--- config.mk ---
export PLATFORM = ihp-sg13g2
export DESIGN_NAME = fetch_unit_flat
export DESIGN_NICKNAME = d
export VERILOG_FILES = /design/src/rtl/riscv_pkg.sv /design/src/rtl/fetch_unit_if.sv /design/src/rtl/fetch_fifo.sv /design/src/rtl/fetch_unit.sv /design/src/flat_wrapper.sv
export SDC_FILE = /design/constraint.sdc
export NUM_CORES = 1
export LEC_CHECK = 0
export ABC_CLOCK_PERIOD_IN_PS = 3900
export BUFFER_PORTS_ARGS = -buffer_cell sg13g2_buf_4
export CORE_UTILIZATION = 45
export DETAILED_ROUTE_END_ITERATION = 10
export PLACE_DENSITY = 0.79
export SKIP_LAST_GASP = 1
export SLEW_MARGIN = 10
export SYNTH_ARGS = -nofsm -noshare
export SYNTH_HDL_FRONTEND = slang
export SYNTH_SLANG_ARGS = --single-unit
--- constraint.sdc ---
create_clock -name clk -period 3.9 [get_ports clk]
set_input_delay 0.39 -clock clk [delete_from_list [all_inputs] [get_ports clk]]
set_output_delay 0.39 -clock clk [all_outputs]
set_load 0.02 [all_outputs]
--- src/rtl/riscv_pkg.sv ---
// Shared constants and types for the instruction fetch stage.
package riscv_pkg;

  localparam int unsigned XLEN      = 32;
  localparam logic [31:0] NOP_INSTR = 32'h0000_0013;

  typedef enum logic [1:0] {
    FETCH = 2'd0,
    DRAIN = 2'd1,
    HALT  = 2'd2
  } fetch_state_e;

  function automatic logic [XLEN-1:0] pc_plus4(input logic [XLEN-1:0] pc);
    return pc + XLEN'(4);
  endfunction

endpackage

--- src/rtl/fetch_unit_if.sv ---
// Instruction memory request/response channel between fetch (master) and memory (slave).
interface fetch_unit_if;
  import riscv_pkg::*;

  logic            imem_req_valid;
  logic            imem_req_ready;
  logic [XLEN-1:0] imem_req_addr;
  logic            imem_rsp_valid;
  logic [31:0]     imem_rsp_data;

  modport master (
    output imem_req_valid, imem_req_addr,
    input  imem_req_ready, imem_rsp_valid, imem_rsp_data
  );

  modport slave (
    input  imem_req_valid, imem_req_addr,
    output imem_req_ready, imem_rsp_valid, imem_rsp_data
  );

endinterface

--- src/rtl/fetch_fifo.sv ---
// Small synchronous FIFO buffering returned instructions; clear has priority over push/pop.
module fetch_fifo #(
  parameter  int unsigned DEPTH = 2,
  parameter  int unsigned WIDTH = 32,
  localparam int unsigned CW    = $clog2(DEPTH + 1),
  localparam int unsigned PW    = (DEPTH > 1) ? $clog2(DEPTH) : 1
) (
  input  logic             clk,
  input  logic             rst,
  input  logic             push_i,
  input  logic             pop_i,
  input  logic             clear_i,
  input  logic [WIDTH-1:0] data_i,
  output logic [WIDTH-1:0] data_o,
  output logic [CW-1:0]    count_o,
  output logic             full_o,
  output logic             empty_o
);

  logic [WIDTH-1:0] mem_q [DEPTH];
  logic [PW-1:0]    rd_q, wr_q;
  logic [CW-1:0]    cnt_q;
  logic             do_push, do_pop;

  function automatic logic [PW-1:0] next_ptr(input logic [PW-1:0] p);
    return (p == PW'(DEPTH - 1)) ? '0 : p + PW'(1);
  endfunction

  assign full_o  = (cnt_q == CW'(DEPTH));
  assign empty_o = (cnt_q == '0);
  assign count_o = cnt_q;
  assign data_o  = mem_q[rd_q];
  assign do_push = push_i && !full_o;
  assign do_pop  = pop_i && !empty_o;

  always_ff @(posedge clk or posedge rst) begin
    if (rst) begin
      rd_q  <= '0;
      wr_q  <= '0;
      cnt_q <= '0;
    end else if (clear_i) begin
      rd_q  <= '0;
      wr_q  <= '0;
      cnt_q <= '0;
    end else begin
      if (do_push) wr_q <= next_ptr(wr_q);
      if (do_pop)  rd_q <= next_ptr(rd_q);
      cnt_q <= cnt_q + CW'(do_push) - CW'(do_pop);
    end
  end

  always_ff @(posedge clk) begin
    if (do_push && !clear_i) mem_q[wr_q] <= data_i;
  end

endmodule

--- src/rtl/fetch_unit.sv ---
// Instruction fetch: PC generation, credit-limited imem requests, response buffer and IF/ID register.
// Optional misaligned-redirect trap enabled by defining FETCH_MISALIGN_TRAP_EN.
module fetch_unit
  import riscv_pkg::*;
#(
  parameter logic [XLEN-1:0] RESET_PC   = '0,
  parameter int unsigned     FIFO_DEPTH = 2
) (
  input  logic            clk,
  input  logic            reset,
  fetch_unit_if.master    imem,
  input  logic            StallD,
  input  logic            FlushD,
  input  logic            PCSrcE,
  input  logic [XLEN-1:0] PCTargetE,
  output logic [31:0]     InstrD,
  output logic [XLEN-1:0] PCD,
  output logic [XLEN-1:0] PCPlus4D,
  output logic            InstrValidD,
  output logic            FetchFaultD
);

  localparam int unsigned CW  = $clog2(FIFO_DEPTH + 1);
  localparam int unsigned CWP = CW + 1;
  localparam logic [1:0] ST_FETCH = FETCH;
  localparam logic [1:0] ST_DRAIN = DRAIN;
  localparam logic [1:0] ST_HALT  = HALT;

  logic [1:0]      state_q, state_d;
  logic [XLEN-1:0] fetch_pc_q, fetch_pc_d, deliver_pc_q, deliver_pc_d;
  logic [CW-1:0]   out_cnt_q, out_cnt_d, drop_cnt_q, drop_cnt_d;
  logic [31:0]     instr_q, instr_d;
  logic [XLEN-1:0] pcd_q, pcd_d;
  logic            valid_q, valid_d;

  logic [XLEN-1:0] target;
  logic            misalign;
  logic [CW-1:0]   fifo_cnt;
  logic [31:0]     fifo_head;
  logic            fifo_full, fifo_empty, fifo_pop, rsp_push;
  logic            req_valid, req_hs, rsp_v;

`ifdef FETCH_MISALIGN_TRAP_EN
  assign target   = PCTargetE;
  assign misalign = |PCTargetE[1:0];
`else
  logic unused_tgt_lsb;
  assign unused_tgt_lsb = ^PCTargetE[1:0];
  assign target   = {PCTargetE[XLEN-1:2], 2'b00};
  assign misalign = 1'b0;
`endif

  // Stale requests still hold credits, so the limit covers every request that can still respond.
  assign req_valid = !reset && !PCSrcE && (state_q != ST_HALT) &&
                     (({1'b0, out_cnt_q} + {1'b0, fifo_cnt}) < CWP'(FIFO_DEPTH));
  assign req_hs    = req_valid && imem.imem_req_ready;
  assign rsp_v     = imem.imem_rsp_valid;
  assign rsp_push  = rsp_v && (drop_cnt_q == '0) && !PCSrcE;
  assign fifo_pop  = !PCSrcE && !FlushD && !StallD && !fifo_empty;

  assign imem.imem_req_valid = req_valid;
  assign imem.imem_req_addr  = fetch_pc_q;

  fetch_fifo #(.DEPTH(FIFO_DEPTH), .WIDTH(32)) u_fifo (
    .clk     (clk),
    .rst     (reset),
    .push_i  (rsp_push),
    .pop_i   (fifo_pop),
    .clear_i (PCSrcE),
    .data_i  (imem.imem_rsp_data),
    .data_o  (fifo_head),
    .count_o (fifo_cnt),
    .full_o  (fifo_full),
    .empty_o (fifo_empty)
  );

  always_comb begin
    out_cnt_d    = out_cnt_q + CW'(req_hs) - CW'(rsp_v);
    drop_cnt_d   = drop_cnt_q;
    fetch_pc_d   = fetch_pc_q;
    deliver_pc_d = deliver_pc_q;
    state_d      = state_q;
    instr_d      = instr_q;
    pcd_d        = pcd_q;
    valid_d      = valid_q;
    if (PCSrcE) begin
      // Everything still outstanding after this edge belongs to the old stream.
      drop_cnt_d   = out_cnt_d;
      fetch_pc_d   = target;
      deliver_pc_d = target;
      instr_d      = NOP_INSTR;
      valid_d      = 1'b0;
      if (misalign)               state_d = ST_HALT;
      else if (out_cnt_d != '0)   state_d = ST_DRAIN;
      else                        state_d = ST_FETCH;
    end else begin
      if (req_hs) fetch_pc_d = pc_plus4(fetch_pc_q);
      if (rsp_v && (drop_cnt_q != '0)) drop_cnt_d = drop_cnt_q - CW'(1);
      if (FlushD) begin
        instr_d = NOP_INSTR;
        valid_d = 1'b0;
      end else if (!StallD) begin
        if (!fifo_empty) begin
          instr_d      = fifo_head;
          pcd_d        = deliver_pc_q;
          valid_d      = 1'b1;
          deliver_pc_d = pc_plus4(deliver_pc_q);
        end else begin
          instr_d = NOP_INSTR;
          valid_d = 1'b0;
        end
      end
      if ((state_q == ST_DRAIN) && (drop_cnt_d == '0)) state_d = ST_FETCH;
    end
  end

  always_ff @(posedge clk or posedge reset) begin
    if (reset) begin
      state_q      <= ST_FETCH;
      fetch_pc_q   <= RESET_PC;
      deliver_pc_q <= RESET_PC;
      out_cnt_q    <= '0;
      drop_cnt_q   <= '0;
      instr_q      <= NOP_INSTR;
      pcd_q        <= RESET_PC;
      valid_q      <= 1'b0;
    end else begin
      state_q      <= state_d;
      fetch_pc_q   <= fetch_pc_d;
      deliver_pc_q <= deliver_pc_d;
      out_cnt_q    <= out_cnt_d;
      drop_cnt_q   <= drop_cnt_d;
      instr_q      <= instr_d;
      pcd_q        <= pcd_d;
      valid_q      <= valid_d;
    end
  end

  assign InstrD      = instr_q;
  assign PCD         = pcd_q;
  assign PCPlus4D    = pc_plus4(pcd_q);
  assign InstrValidD = valid_q;

`ifdef FETCH_MISALIGN_TRAP_EN
  assign FetchFaultD = (state_q == ST_HALT);
`else
  assign FetchFaultD = 1'b0;
`endif

  a_rsp_has_slot: assert property (@(posedge clk) disable iff (reset) !(rsp_push && fifo_full));

endmodule
--- src/flat_wrapper.sv ---
// flat-port wrapper written by rule: the top's interface ports become plain ports
module fetch_unit_flat import riscv_pkg::*;
#(
  parameter logic [XLEN-1:0] RESET_PC   = '0,
  parameter int unsigned     FIFO_DEPTH = 2
)
  (clk, reset, StallD, FlushD, PCSrcE, PCTargetE, InstrD, PCD, PCPlus4D, InstrValidD, FetchFaultD, imem_imem_req_valid, imem_imem_req_addr, imem_imem_req_ready, imem_imem_rsp_valid, imem_imem_rsp_data);
  fetch_unit_if imem_i ();
  input  logic clk;
  input  logic reset;
  input  logic StallD;
  input  logic FlushD;
  input  logic PCSrcE;
  input  logic [XLEN-1:0] PCTargetE;
  output logic [31:0] InstrD;
  output logic [XLEN-1:0] PCD;
  output logic [XLEN-1:0] PCPlus4D;
  output logic InstrValidD;
  output logic FetchFaultD;
  output wire logic [$bits(imem_i.imem_req_valid)-1:0] imem_imem_req_valid;
  output wire logic [$bits(imem_i.imem_req_addr)-1:0] imem_imem_req_addr;
  input wire logic [$bits(imem_i.imem_req_ready)-1:0] imem_imem_req_ready;
  input wire logic [$bits(imem_i.imem_rsp_valid)-1:0] imem_imem_rsp_valid;
  input wire logic [$bits(imem_i.imem_rsp_data)-1:0] imem_imem_rsp_data;
  assign imem_imem_req_valid = imem_i.imem_req_valid;
  assign imem_imem_req_addr = imem_i.imem_req_addr;
  assign imem_i.imem_req_ready = imem_imem_req_ready;
  assign imem_i.imem_rsp_valid = imem_imem_rsp_valid;
  assign imem_i.imem_rsp_data = imem_imem_rsp_data;
  fetch_unit #(.RESET_PC(RESET_PC), .FIFO_DEPTH(FIFO_DEPTH)) u_core (.clk(clk), .reset(reset), .imem(imem_i), .StallD(StallD), .FlushD(FlushD), .PCSrcE(PCSrcE), .PCTargetE(PCTargetE), .InstrD(InstrD), .PCD(PCD), .PCPlus4D(PCPlus4D), .InstrValidD(InstrValidD), .FetchFaultD(FetchFaultD));
endmodule
### After elaboration in Yosys (flattened, before gate mapping)

Memory sizes are Yosys's and may differ from the RTL's.
Index checks and enable logic that the tools add are counted.

* register bits: 139
* memory bits (read-only): 0
* memories kept: 1
* latch bits: 0
* memory bits (writable): 64
* input port bits: 71

* bitwise logic cells: 4
* multipliers: 0
* $lt $le $gt $ge: 1
* add/subtract/negate cells: 11
* shifts and indexed selects: 0
* div/mod/pow operators: 0
* mux-type cells: 29
* eq/ne operators: 7
* reductions and logical operators: 31

Memories
* u_core.u_fifo.mem_q: words 2, bits a word 32, read ports 1, clocked after memory_dff 0, write ports 1, RTL line fetch_fifo.sv:20 `logic [WIDTH-1:0] mem_q [DEPTH];`

Operators with widths (number)
* 32-bit two-way mux: 10
* 32-bit by 3-bit adder with 32-bit output (second input constant): 3
* 1-bit logical AND: 14
* 1-bit two-way mux: 13
* 2-bit two-way mux: 6
* 2-bit nonzero test: 6
* 1-bit zero test: 6
* 2-bit zero test: 3
* 2-bit by 1-bit adder with 2-bit output: 2
* 2-bit by 1-bit != test with 1-bit output (second input constant): 2
* 2-bit != test (second input constant): 2
* 1-bit inverter: 4
* 4-bit AND reduction: 1
* 2-bit by 1-bit subtractor with 2-bit output: 2
* 2-bit by 2-bit adder with 3-bit output: 1
* 3-bit by 2-bit < comparator with 1-bit output (second input constant): 1
* 3-bit by 1-bit != test with 1-bit output (second input constant): 1
* 3-bit AND reduction: 1
* 1-bit adder (second input constant): 2
* 2-bit by 1-bit equality test with 1-bit output (second input constant): 1
* 2-bit equality test (second input constant): 1
* 2-bit by 1-bit subtractor with 2-bit output (second input constant): 1

### Logic depth before layout (Yosys ltp)

Gate-level depths: netlist of run 1.

* depth after elaboration: 10
* depth in mapped cells: 9
* gate-level depth less buffers: 5

### By module

A second synthesis of run 1 with hierarchy kept.

* cell total of the unflattened synthesis: 851
* area total of the unflattened synthesis: 17164.9 µm²

Modules (own cells, without submodules)
* fetch_unit: area an instance 11689.0 µm², times used 1, cells each 650, seq. area each 6221.6 µm²
* fetch_fifo: area an instance 5475.9 µm², times used 1, cells each 201, seq. area each 3331.2 µm²

### Worst setup path after synthesis of run 1

Ideal clock, no wire load.

* path kind: reg2out
* from: register u_core.pcd_q[3] (netlist: u_core.PCD[3])
* to: output PCPlus4D[21]
* arrival: 1.315 ns
* stages on the path, launching flop included: 9
* path slack: 2.195 ns
* path buffers: 3
* cells stage by stage: dfrbpq_1 and4_1 buf_1 and3_1 buf_2 and4_1 buf_2 nand4_1 xnor2_1

* longest elaborated chain between the ends: 1

RTL lines
* from (decl): RTL line fetch_unit.sv:33 `logic [XLEN-1:0] pcd_q, pcd_d;`
* from (signal assigned): RTL line fetch_unit.sv:134 `pcd_q <= pcd_d;`
* 32-bit by 3-bit adder with 32-bit output: RTL line riscv_pkg.sv:14 `return pc + XLEN'(4);`
* to (decl): RTL line flat_wrapper.sv:17 `output logic [XLEN-1:0] PCPlus4D;`

Every way passes these cells.

### Worst setup path after layout of run 1

* from: register u_core.pcd_q[3] (netlist: u_core.PCD[3])
* to: output PCPlus4D[31]

Same word-level chain as after synthesis.

==> run_results.csv, run 1 <==
group,metric,value,unit
critical_path,critical_path_class,"flop to output port",
clock_network,cts_setup_buffers,0,
drt,drt_iter0_markers,403,
floorplan,fp.coreArea,38900,um^2
clock_network,clock_sinks,195,
sta,clock_skew,0.00956,ns
yosys,ys.flop_type,"dfrbpq_1",
sta,slew_violations,0,
power,ir_worst_vdd,4400,uV
sta,drv_fanout,1,
placed_design,port_buffers,192,
sta,rsz0062_at_grt,"no",
sta,finalCriticalPeriod,2.28,ns
drt,viasPerCell,6.10,
floorplan,dieHeight,233,um
yosys,synth.avg_cell_area,18.7,um^2
power,p_leak,1.21,uW
critical_path,crit_required,3.51,ns
sta,period_share,0.584,
drt,num_vias,7638,
drt,route.metal3.wl,15900,um
power,power.density,307,nW/um^2
sta,worstMarginPinSlew,0.567,ns
outcome,outcome,"complete, but fails checks",
grt,grt.total_usage,0.0898,
final_layout,antenna_cells,0,
hold_path,hp-class,"input port to flop",
clock_network,clkSlewWorstSetupHoldPaths,0.03,ns
final_layout,syn2layout_area_growth,26.5,%
critical_path,r2r_end,"u_core.u_fifo.mem_q[0][22]",
yosys,syn_inst,944,
clock_network,cts_tree,"built",
outcome,violations,"fanout limit",
clock_network,clockBufferDepth,3,
floorplan,start_util,0.454,
yosys,yosysWarnings,1,
sta,tns,0,ns
grt,grt_max_degree,17,
drt,wl_metal4,1130,um
sta,relSlewSlack,0.774,
floorplan,tap_cells,0,
clock_network,insertion_delay,0.38,ns
hold_path,holdPathEnd,"u_core.deliver_pc_q[20]",
clock_network,cts_resized,0,
floorplan,die_width,233,um
floorplan,floorplan.die_area,54300,um^2
hold_path,min_delay_path_depth,3,
grt,antenna_found_initial,0,
yosys,ys_types,32,
grt,grt_overflow,0,
drt,drc,0,
critical_path,cp-end-kind,"output port",
grt,grt_pass1_vias,7936,
drt,drt-total-wl,36900,um
clock_network,cts_made_buffers,49,
grt,grt_pass1_wl,56900,um
final_layout,nNetsFinal,1322,
final_layout,drive_above_1_share,0.198,
drt,wl_per_cell,29.5,um
sta,fmax,439,MHz
placed_design,place.gp.congestion,0.530,
critical_path,cp-start-kind,"flop",
critical_path,cp_max_fo,7,
yosys,syn_area,17600,um^2
critical_path,cp_data_arrival_time,1.89,ns
critical_path,rr_startpoint,"u_core.drop_cnt_q[0]",
floorplan,num_io_pins,202,
yosys,ys_ff_latch,195,
critical_path,reg2reg_slack,1.87,ns
placed_design,dp_hpwl,29000,um
floorplan,rows,52,
run,cap_violations,0,
clock_network,htree_num_levels,5,
drt,first_pass_iters,4,
drt,antenna_left,0,
final_layout,fin_util,0.574,
sta,setup_viol,0,
clock_network,cts_root_buffer,"buf_8",
critical_path,reg2regPathDepth,6,
hold_path,min-delay-start,"PCTargetE[20]",
yosys,seq_area_frac_synth,0.541,
sta,finalHoldViolCount,0,
drt,wl_metal2,19800,um
clock_network,cts_hold_buf,0,
## how the worst max path moves through the flow
stage,from,slack (ns),cells past startpoint,to
2_1_floorplan,reset,1.06,1,u_core.InstrD[0]
3_3_place_gp,imem_imem_rsp_valid,1.63,7,u_core.u_fifo.mem_q[0][11]
3_5_place_dp,imem_imem_rsp_valid,1.60,7,u_core.u_fifo.mem_q[0][22]
4_1_cts,u_core.PCD[3],1.60,6,PCPlus4D[31]
5_1_grt,u_core.PCD[3],1.50,6,PCPlus4D[31]
6_report,u_core.PCD[3],1.62,6,PCPlus4D[31]
## layout make-up
class	count	area, um^2
Fill cell	1984	16500
Sequential cell	195	9550
Multi-Input combinational cell	606	7080
Timing Repair Buffer	268	3340
Clock buffer	49	1500
Tie cell	71	515
Inverter	60	327
Clock inverter	3	16.3
## cell families after synthesis
family / count (synthesis) / synth area share
buffers and inverters: 141 / 0.0569
flip-flops: 195 / 0.541
XOR/XNOR: 39 / 0.0321
multiplexers: 121 / 0.124
AO/OA/AOI/OAI: 138 / 0.0777
AND/OR/NAND/NOR: 308 / 0.167
other: 2 / 0.000823
## cells in the mapped netlist, types with 4 or more instances
cell type,number,share of area
nor4_2,4,0.0049
nor2b_1,17,0.0087
inv_1,60,0.019
nor2_1,25,0.010
nand3_1,57,0.029
and2_1,15,0.0077
a22oi_1,50,0.031
o21ai_1,64,0.033
and4_1,16,0.013
nand2b_1,15,0.0077
xnor2_1,30,0.025
nand4_1,25,0.015
buf_2,29,0.015
buf_4,5,0.0041
a21o_1,7,0.0050
and3_1,16,0.012
nand2_1,82,0.034
buf_1,47,0.019
dfrbpq_1,195,0.54
a21oi_1,16,0.0082
or3_1,17,0.012
xor2_1,9,0.0074
nor3_1,9,0.0046
mux2_1,121,0.12
## per-stage QoR
stage	setup slack (ns)	cell area, um^2	instances	hold slack, ns	total power (uW)
2_1_floorplan	1.06	18100	1013	0.287	4420
3_3_place_gp	1.63	20800	1200	0.281	5020
3_5_place_dp	1.60	20800	1200	0.283	5070
4_1_cts	1.60	22300	1252	0.158	6900
5_1_grt	1.50	22300	1252	0.167	7120
6_report	1.62	22300	1252	0.191	6870
## where the power goes
group | internal, uW | switching [uW]
Combinational | 739 | 573
Clock | 1220 | 606
Sequential | 3410 | 319
## registers in the layout, summed over array words and instances, names as in the netlist
name	count
u_core.out_cnt_q	2
u_core.imem.imem_req_addr	30
u_core.deliver_pc_q	30
u_core.PCD	30
u_core.InstrValidD	1
u_core.u_fifo.wr_q	1
u_core.u_fifo.rd_q	1
u_core.u_fifo.count_o	2
u_core.drop_cnt_q	2
u_core.u_fifo.mem_q	64
u_core.InstrD	32
## per-layer routing
layer   global-route usage  share of wire  vias to the layer above
Metal1                   -              -                     3983
Metal5                   0        0.00084                        -
Metal4             0.00433          0.031                        2
Metal3               0.138           0.43                      152
Metal2               0.226           0.54                     3501
## worst max-delay path, cell delays in order (launching register included)
cell,delay (ns)
dfrbpq_1,0.26
and4_1,0.31
and3_1,0.23
and4_1,0.27
nand4_1,0.17
xnor2_1,0.13
buf_4,0.14
## placed cells by master (no fill, tap or decap), drive strengths merged
master / netlist / routed
dfrbpq: 195 / 195
and3: 16 / 16
and4: 16 / 16
tiehi: 1 / 64
nand3: 57 / 57
or4: 3 / 3
nor2: 26 / 26
nor2b: 17 / 17
a22oi: 50 / 50
xnor2: 30 / 30
or2: 2 / 2
nand3b: 2 / 2
or3: 17 / 17
nand2b: 15 / 15
xor2: 9 / 9
nand2: 82 / 82
and2: 15 / 15
a21o: 7 / 7
a221oi: 1 / 1
tielo: 1 / 7
nand4: 25 / 25
a21oi: 16 / 16
nor4: 4 / 4
inv: 60 / 63
buf: 81 / 317
nor3: 11 / 11
mux2: 121 / 121
o21ai: 64 / 64
(Power assumes the default switching activity.)
==> inputs of run 2 (changes only) <==
Settings changed: ABC_CLOCK_PERIOD_IN_PS 3900 to 2200.
Clock period 3.9 ns to 2.2 ns, I/O delays scaled along.
==> run 2 against run 1 <==
  * The flow still finishes with violations (fanout limit)
  * Largest cell class unchanged
  * Global-route usage barely moved
  * Hold slack got worse by 0.16 ns
  * Largest power group unchanged
  * Clock skew fell by 0.0016 ns
==> run_results.csv, run 2 (same netlist as run 1, synthesis figures left out) <==
group,metric,value,unit
power,ir_worst_vdd,8200,uV
final_layout,regMostFlops,"u_core.u_fifo.mem_q",
sta,finalHoldViolCount,0,
critical_path,reg2regPathDepth,5,
final_layout,antenna_cells,0,
sta,slew_violations,0,
drt,drt-total-wl,37000,um
sta,fmax,484,MHz
grt,grt_pass1_vias,7749,
hold_path,hp-class,"input port to flop",
critical_path,cp-end-kind,"output port",
grt,grt.total_usage,0.0896,
power,p_sw_frac,0.219,
sta,tns,0,ns
sta,finalCriticalPeriod,2.06,ns
hold_path,min_delay_path_depth,3,
outcome,violations,"fanout limit",
placed_design,place.gp.congestion,0.527,
clock_network,cts_made_buffers,49,
grt,grt_max_degree,17,
drt,drt_iter0_markers,517,
critical_path,crit_required,1.98,ns
floorplan,fp.coreArea,38900,um^2
final_layout,syn2layout_area_growth,26.9,%
drt,antenna_left,0,
sta,worstMarginPinSlew,0.601,ns
final_layout,final_cell_mix,"dfrbpq_1, buf_4, mux2_1",
drt,first_pass_iters,5,
sta,period_share,0.938,
drt,route.metal3.wl,15700,um
outcome,outcome,"complete, but fails checks",
grt,grt_pass1_wl,56800,um
power,p_leak,1.21,uW
grt,grt_overflow,0,
power,combPwrFrac,0.192,
sta,relSlewSlack,0.760,
sta,rsz0062_at_grt,"no",
drt,wl_metal2,20300,um
clock_network,clock_sinks,195,
drt,wl_per_cell,29.4,um
critical_path,cp-start-kind,"flop",
floorplan,die_width,233,um
critical_path,critical_path_class,"flop to output port",
clock_network,cts_root_buffer,"buf_8",
critical_path,cp_data_arrival_time,1.84,ns
clock_network,clkSlewWorstSetupHoldPaths,0.03,ns
drt,num_vias,7674,
final_layout,nNetsFinal,1329,
drt,viasPerCell,6.10,
sta,clock_skew,0.00800,ns
final_layout,largest_reg_flops,64,
floorplan,num_io_pins,202,
final_layout,fillers,1961,
clock_network,cts_tree,"built",
clock_network,clockBufferDepth,3,
power,clock_power_share,0.266,
placed_design,dp_hpwl,29000,um
clock_network,insertion_delay,0.37,ns
drt,drc,0,
power,netSwitchingPower,2670,uW
placed_design,port_buffers,192,
floorplan,rows,52,
critical_path,cp_slowest_cell,"and4_2",
placed_design,dpl_cell_area,20900,um^2
power,power.density,544,nW/um^2
power,power.internal,9520,uW
final_layout,mostFrequentLayoutCell,"dfrbpq_1",
run,cap_violations,0,
power,p_seq_frac,0.542,
clock_network,htree_num_levels,5,
clock_network,cts_setup_buffers,0,
critical_path,max_stage_delay,0.28,ns
final_layout,drive_above_1_share,0.202,
sta,drv_fanout,1,
floorplan,floorplan.die_area,54300,um^2
grt,antenna_found_initial,0,
critical_path,worstPathCellList,"and4_2 > and3_1 > and4_1 > nand4_1 > xnor2_1 > buf_4",
floorplan,start_util,0.454,
final_layout,stdcell_area,22400,um^2
floorplan,tap_cells,0,
drt,wl_metal4,1000,um
floorplan,dieHeight,233,um
sta,setup_viol,0,
critical_path,cp_max_fo,7,
==> run 2: changes by cell type in the layout (fill, tap and decap cells not counted) <==
cell,change
inv_1,-1
buf_2,+4
buf_1,+2
inv_2,+1
dlygate4sd3_1,+1
and4_2,+1
and4_1,-1
==> run 2: layer usage <==
metal	vias up	part of all wire	GRT usage
Metal5	-	0	0
Metal4	0	0.027	0
Metal3	179	0.42	0.135
Metal2	3499	0.55	0.233
Metal1	3996	-	-
==> run 2: power by group through the flow <==
| stage | registers [uW] | logic (uW) | clock network, uW |
|---|---|---|---|
| final | 6610 | 2340 | 3240 |
| after global routing | 6700 | 2500 | 3420 |
| after CTS | 6620 | 2350 | 3260 |
| after detailed placement | 6650 | 2330 | 0 |
| after global placement | 6620 | 2290 | 0 |
| after floorplan | 6600 | 1230 | 0 |
==> run 2: critical path: cells and delay by family (launching register included) <==
family	cells	cell delay, ns
and+or+nand+nor	4	0.94
DFF	1	0.27
buffers and inverters	1	0.13
xor gates and xnor gates	1	0.12
==> run 2: path summary, 6_finish.rpt <==
path                                         startpoint                             to  slack, ns
max                                       u_core.PCD[3]                   PCPlus4D[21]       0.14
min in group asynchronous                         reset            u_core.out_cnt_q[0]       0.14
max reg2reg                u_core.imem.imem_req_addr[2]  u_core.imem.imem_req_addr[17]       0.56
min reg2reg                   u_core.u_fifo.mem_q[1][0]      u_core.u_fifo.mem_q[1][0]       0.31
min                                       PCTargetE[20]        u_core.deliver_pc_q[20]       0.03
max in group asynchronous                         reset                 u_core.PCD[22]       1.38
==> run 2: repair_timing <==
item                       4_1_cts  5_1_grt
hold buffers                     1        0
gates resized for setup          0        1
setup endpoints to repair        0        1
hold endpoints to repair         1        0
==> run 2: metrics by stage <==
step	hold slack (ns)	instances	setup WS, ns	total power, uW	utilization
floorplan	0.287	1013	0.626	7830	-
global placement	0.304	1206	0.533	8910	0.537
detailed placement	0.308	1206	0.480	8980	0.537
CTS	0.00145	1259	0.110	12200	0.576
global route	0.00682	1259	0.0237	12600	0.576
finish	0.0307	1259	0.136	12200	0.576
==> run 2: final cells by class <==
cell class	instances	area, um^2	share of cell area
sequential	195	9550	0.426
inverter	60	328	0.0147
clock inverter	3	16.3	0.000729
tie	71	515	0.0230
timing repair buffer	275	3410	0.152
multi-input combinational	606	7080	0.316
clock buffer	49	1500	0.0671
==> inputs of run 3 (changes only) <==
--- a/constraint.sdc
+++ b/constraint.sdc
@@ -3,2 +3,2 @@
 set_output_delay 0.22 -clock clk [all_outputs]
-set_load 0.02 [all_outputs]
+set_load 0.005 [all_outputs]
==> run 3 against run 2 <==
  * The flow still finishes with violations (fanout limit)
  * Combinational power decreased by 13%
  * Fmax increased by 2.1%
  * Sequential share of layout area decreased by 0.11 points
  * Register-to-register slack about the same
  * Total power decreased by 2.5%
  * Global-route usage increased by 0.067 points
  * Setup slack improved by 0.042 ns
==> run_results.csv, run 3 (same netlist as run 1, synthesis figures left out) <==
group,metric,value,unit
critical_path,crit_cells,6,
critical_path,r2r_end,"u_core.imem.imem_req_addr[16]",
floorplan,rows,52,
sta,slew_violations,0,
final_layout,fin_util,0.578,
critical_path,endpoint,"PCPlus4D[21]",
power,power,11900,uW
power,power.density,529,nW/um^2
drt,num_vias,7627,
final_layout,final_cell_mix,"buf_4, dfrbpq_1, mux2_1",
floorplan,tap_cells,0,
clock_network,clkSlewWorstSetupHoldPaths,0.03,ns
floorplan,fp.coreArea,38900,um^2
sta,worstMarginPinSlew,0.518,ns
sta,drv_fanout,1,
final_layout,largest_reg_flops,64,
critical_path,cp_data_arrival_time,1.80,ns
floorplan,num_io_pins,202,
final_layout,drive_above_1_share,0.207,
drt,wl_per_cell,29.5,um
outcome,outcome,"complete, but fails checks",
placed_design,place.gp.congestion,0.529,
critical_path,cp_common_cell,"and4_1",
grt,antenna_found_initial,0,
sta,finalCriticalPeriod,2.02,ns
grt,grt_overflow,0,
drt,viasPerCell,6.06,
floorplan,start_util,0.454,
grt,grt_pass1_wl,57300,um
critical_path,cp-start-kind,"flop",
drt,drc,0,
critical_path,reg2reg_slack,0.56,ns
critical_path,cp_top_family,"simple AND/OR/NAND/NOR gates",
floorplan,dieHeight,233,um
drt,antenna_left,0,
critical_path,cp_slowest_cell,"and4_1",
critical_path,rr_startpoint,"u_core.imem.imem_req_addr[2]",
sta,finalHoldViolCount,0,
final_layout,nNetsFinal,1329,
power,p_leak,1.21,uW
clock_network,clock_sinks,195,
sta,holdWs,0.0341,ns
critical_path,path_buf_inv,1,
placed_design,pre_cts_ws,0.563,ns
critical_path,worstPathCellList,"and4_1 > and3_1 > and4_1 > nand4_1 > xnor2_1 > buf_4",
sta,setup_viol,0,
critical_path,crit_required,1.98,ns
drt,drt_iter0_markers,451,
sta,tns,0,ns
clock_network,insertion_delay,0.37,ns
run,cap_violations,0,
floorplan,floorplan.die_area,54300,um^2
clock_network,cts_made_buffers,49,
clock_network,cts_tree,"built",
grt,grt_max_degree,17,
drt,first_pass_iters,4,
placed_design,port_buffers,192,
critical_path,setup.worst_path.start,"u_core.PCD[3]",
critical_path,max_stage_delay,0.29,ns
clock_network,cts_root_buffer,"buf_8",
final_layout,syn2layout_area_growth,27.3,%
sta,period_share,0.919,
grt,grt.total_usage,0.0902,
floorplan,die_width,233,um
final_layout,antenna_cells,0,
sta,clock_skew,0.00572,ns
outcome,violations,"fanout limit",
critical_path,cp_max_fo,7,
placed_design,dp_hpwl,29500,um
clock_network,htree_num_levels,5,
sta,fmax,494,MHz
power,ir_worst_vdd,6820,uV
critical_path,cp-end-kind,"output port",
sta,setup_slack,0.178,ns
sta,rsz0062_at_grt,"no",
drt,drt-total-wl,37100,um
critical_path,critical_path_class,"flop to output port",
hold_path,hp-class,"input port to flop",
critical_path,reg2regPathDepth,5,
sta,relSlewSlack,0.794,
grt,grt_pass1_vias,7833,
final_layout,regMostFlops,"u_core.u_fifo.mem_q",
clock_network,clockBufferDepth,3,
[run 3: changes by cell type in the layout (fill, tap and decap cells not counted)]
cell    before  now
buf_1       78   70
buf_8       33   35
buf_2        4    7
and4_2       1    0
buf_4      192  195
and4_1      15   16
[run 3: layer usage]
metal / track usage / up-vias / routed length [um]
Metal1: - / 3984 / -
Metal2: 0.233 / 3485 / 20200
Metal3: 0.135 / 158 / 15800
Metal4: 0.00353 / 0 / 1140
Metal5: 0 / - / 0
[run 3: what timing repair did]
item,4_1_cts,5_1_grt
resized for setup,0,0
setup buffers,0,0
hold buffers,1,0
hold endpoints to repair,1,0
[run 3: worst reg2reg max path: stages, from the launching register on]
cell,delay (ns)
dfrbpq_1,0.24
nand3_1,0.31
nor3_2,0.32
nand4_1,0.37
o21ai_1,0.18
a21o_1,0.11
[run 3: final cells by class]
class                   instances  area [um^2]
fillers                      1946        16400
tie cells                      71          515
clock inverters                 3         16.3
flip-flops and latches        195         9550
inverters                      60          328
multi-input cells             606         7080
clock buffers                  49         1500
repair buffers                275         3470
[run 3: worst min-delay path by stage]
| stage | startpoint | to | slack, ns | cells past startpoint |
|---|---|---|---|---|
| 3_3_place_gp | u_core.out_cnt_q[1] | u_core.out_cnt_q[1] | 0.30 | 1 |
| 2_1_floorplan | u_core.out_cnt_q[1] | u_core.out_cnt_q[1] | 0.29 | 1 |
| 5_1_grt | imem_imem_rsp_data[29] | u_core.u_fifo.mem_q[1][29] | 0.0006 | 2 |
| 3_5_place_dp | u_core.InstrValidD | u_core.InstrValidD | 0.31 | 1 |
| 4_1_cts | PCTargetE[27] | u_core.imem.imem_req_addr[27] | 0.01 | 3 |
| 6_report | PCTargetE[27] | u_core.imem.imem_req_addr[27] | 0.03 | 3 |
[run 3: power breakdown]
group / total, uW / switching (uW) / internal, uW
logic: 2040 / 715 / 1320
registers: 6610 / 566 / 6040
clock network: 3240 / 1080 / 2160
[run 3: per-stage QoR]
step,instance area (um^2),cells
detailed placement,20900,1206
global route,22500,1259
CTS,22500,1259
global placement,20900,1206
finish,22500,1259
floorplan,18200,1013
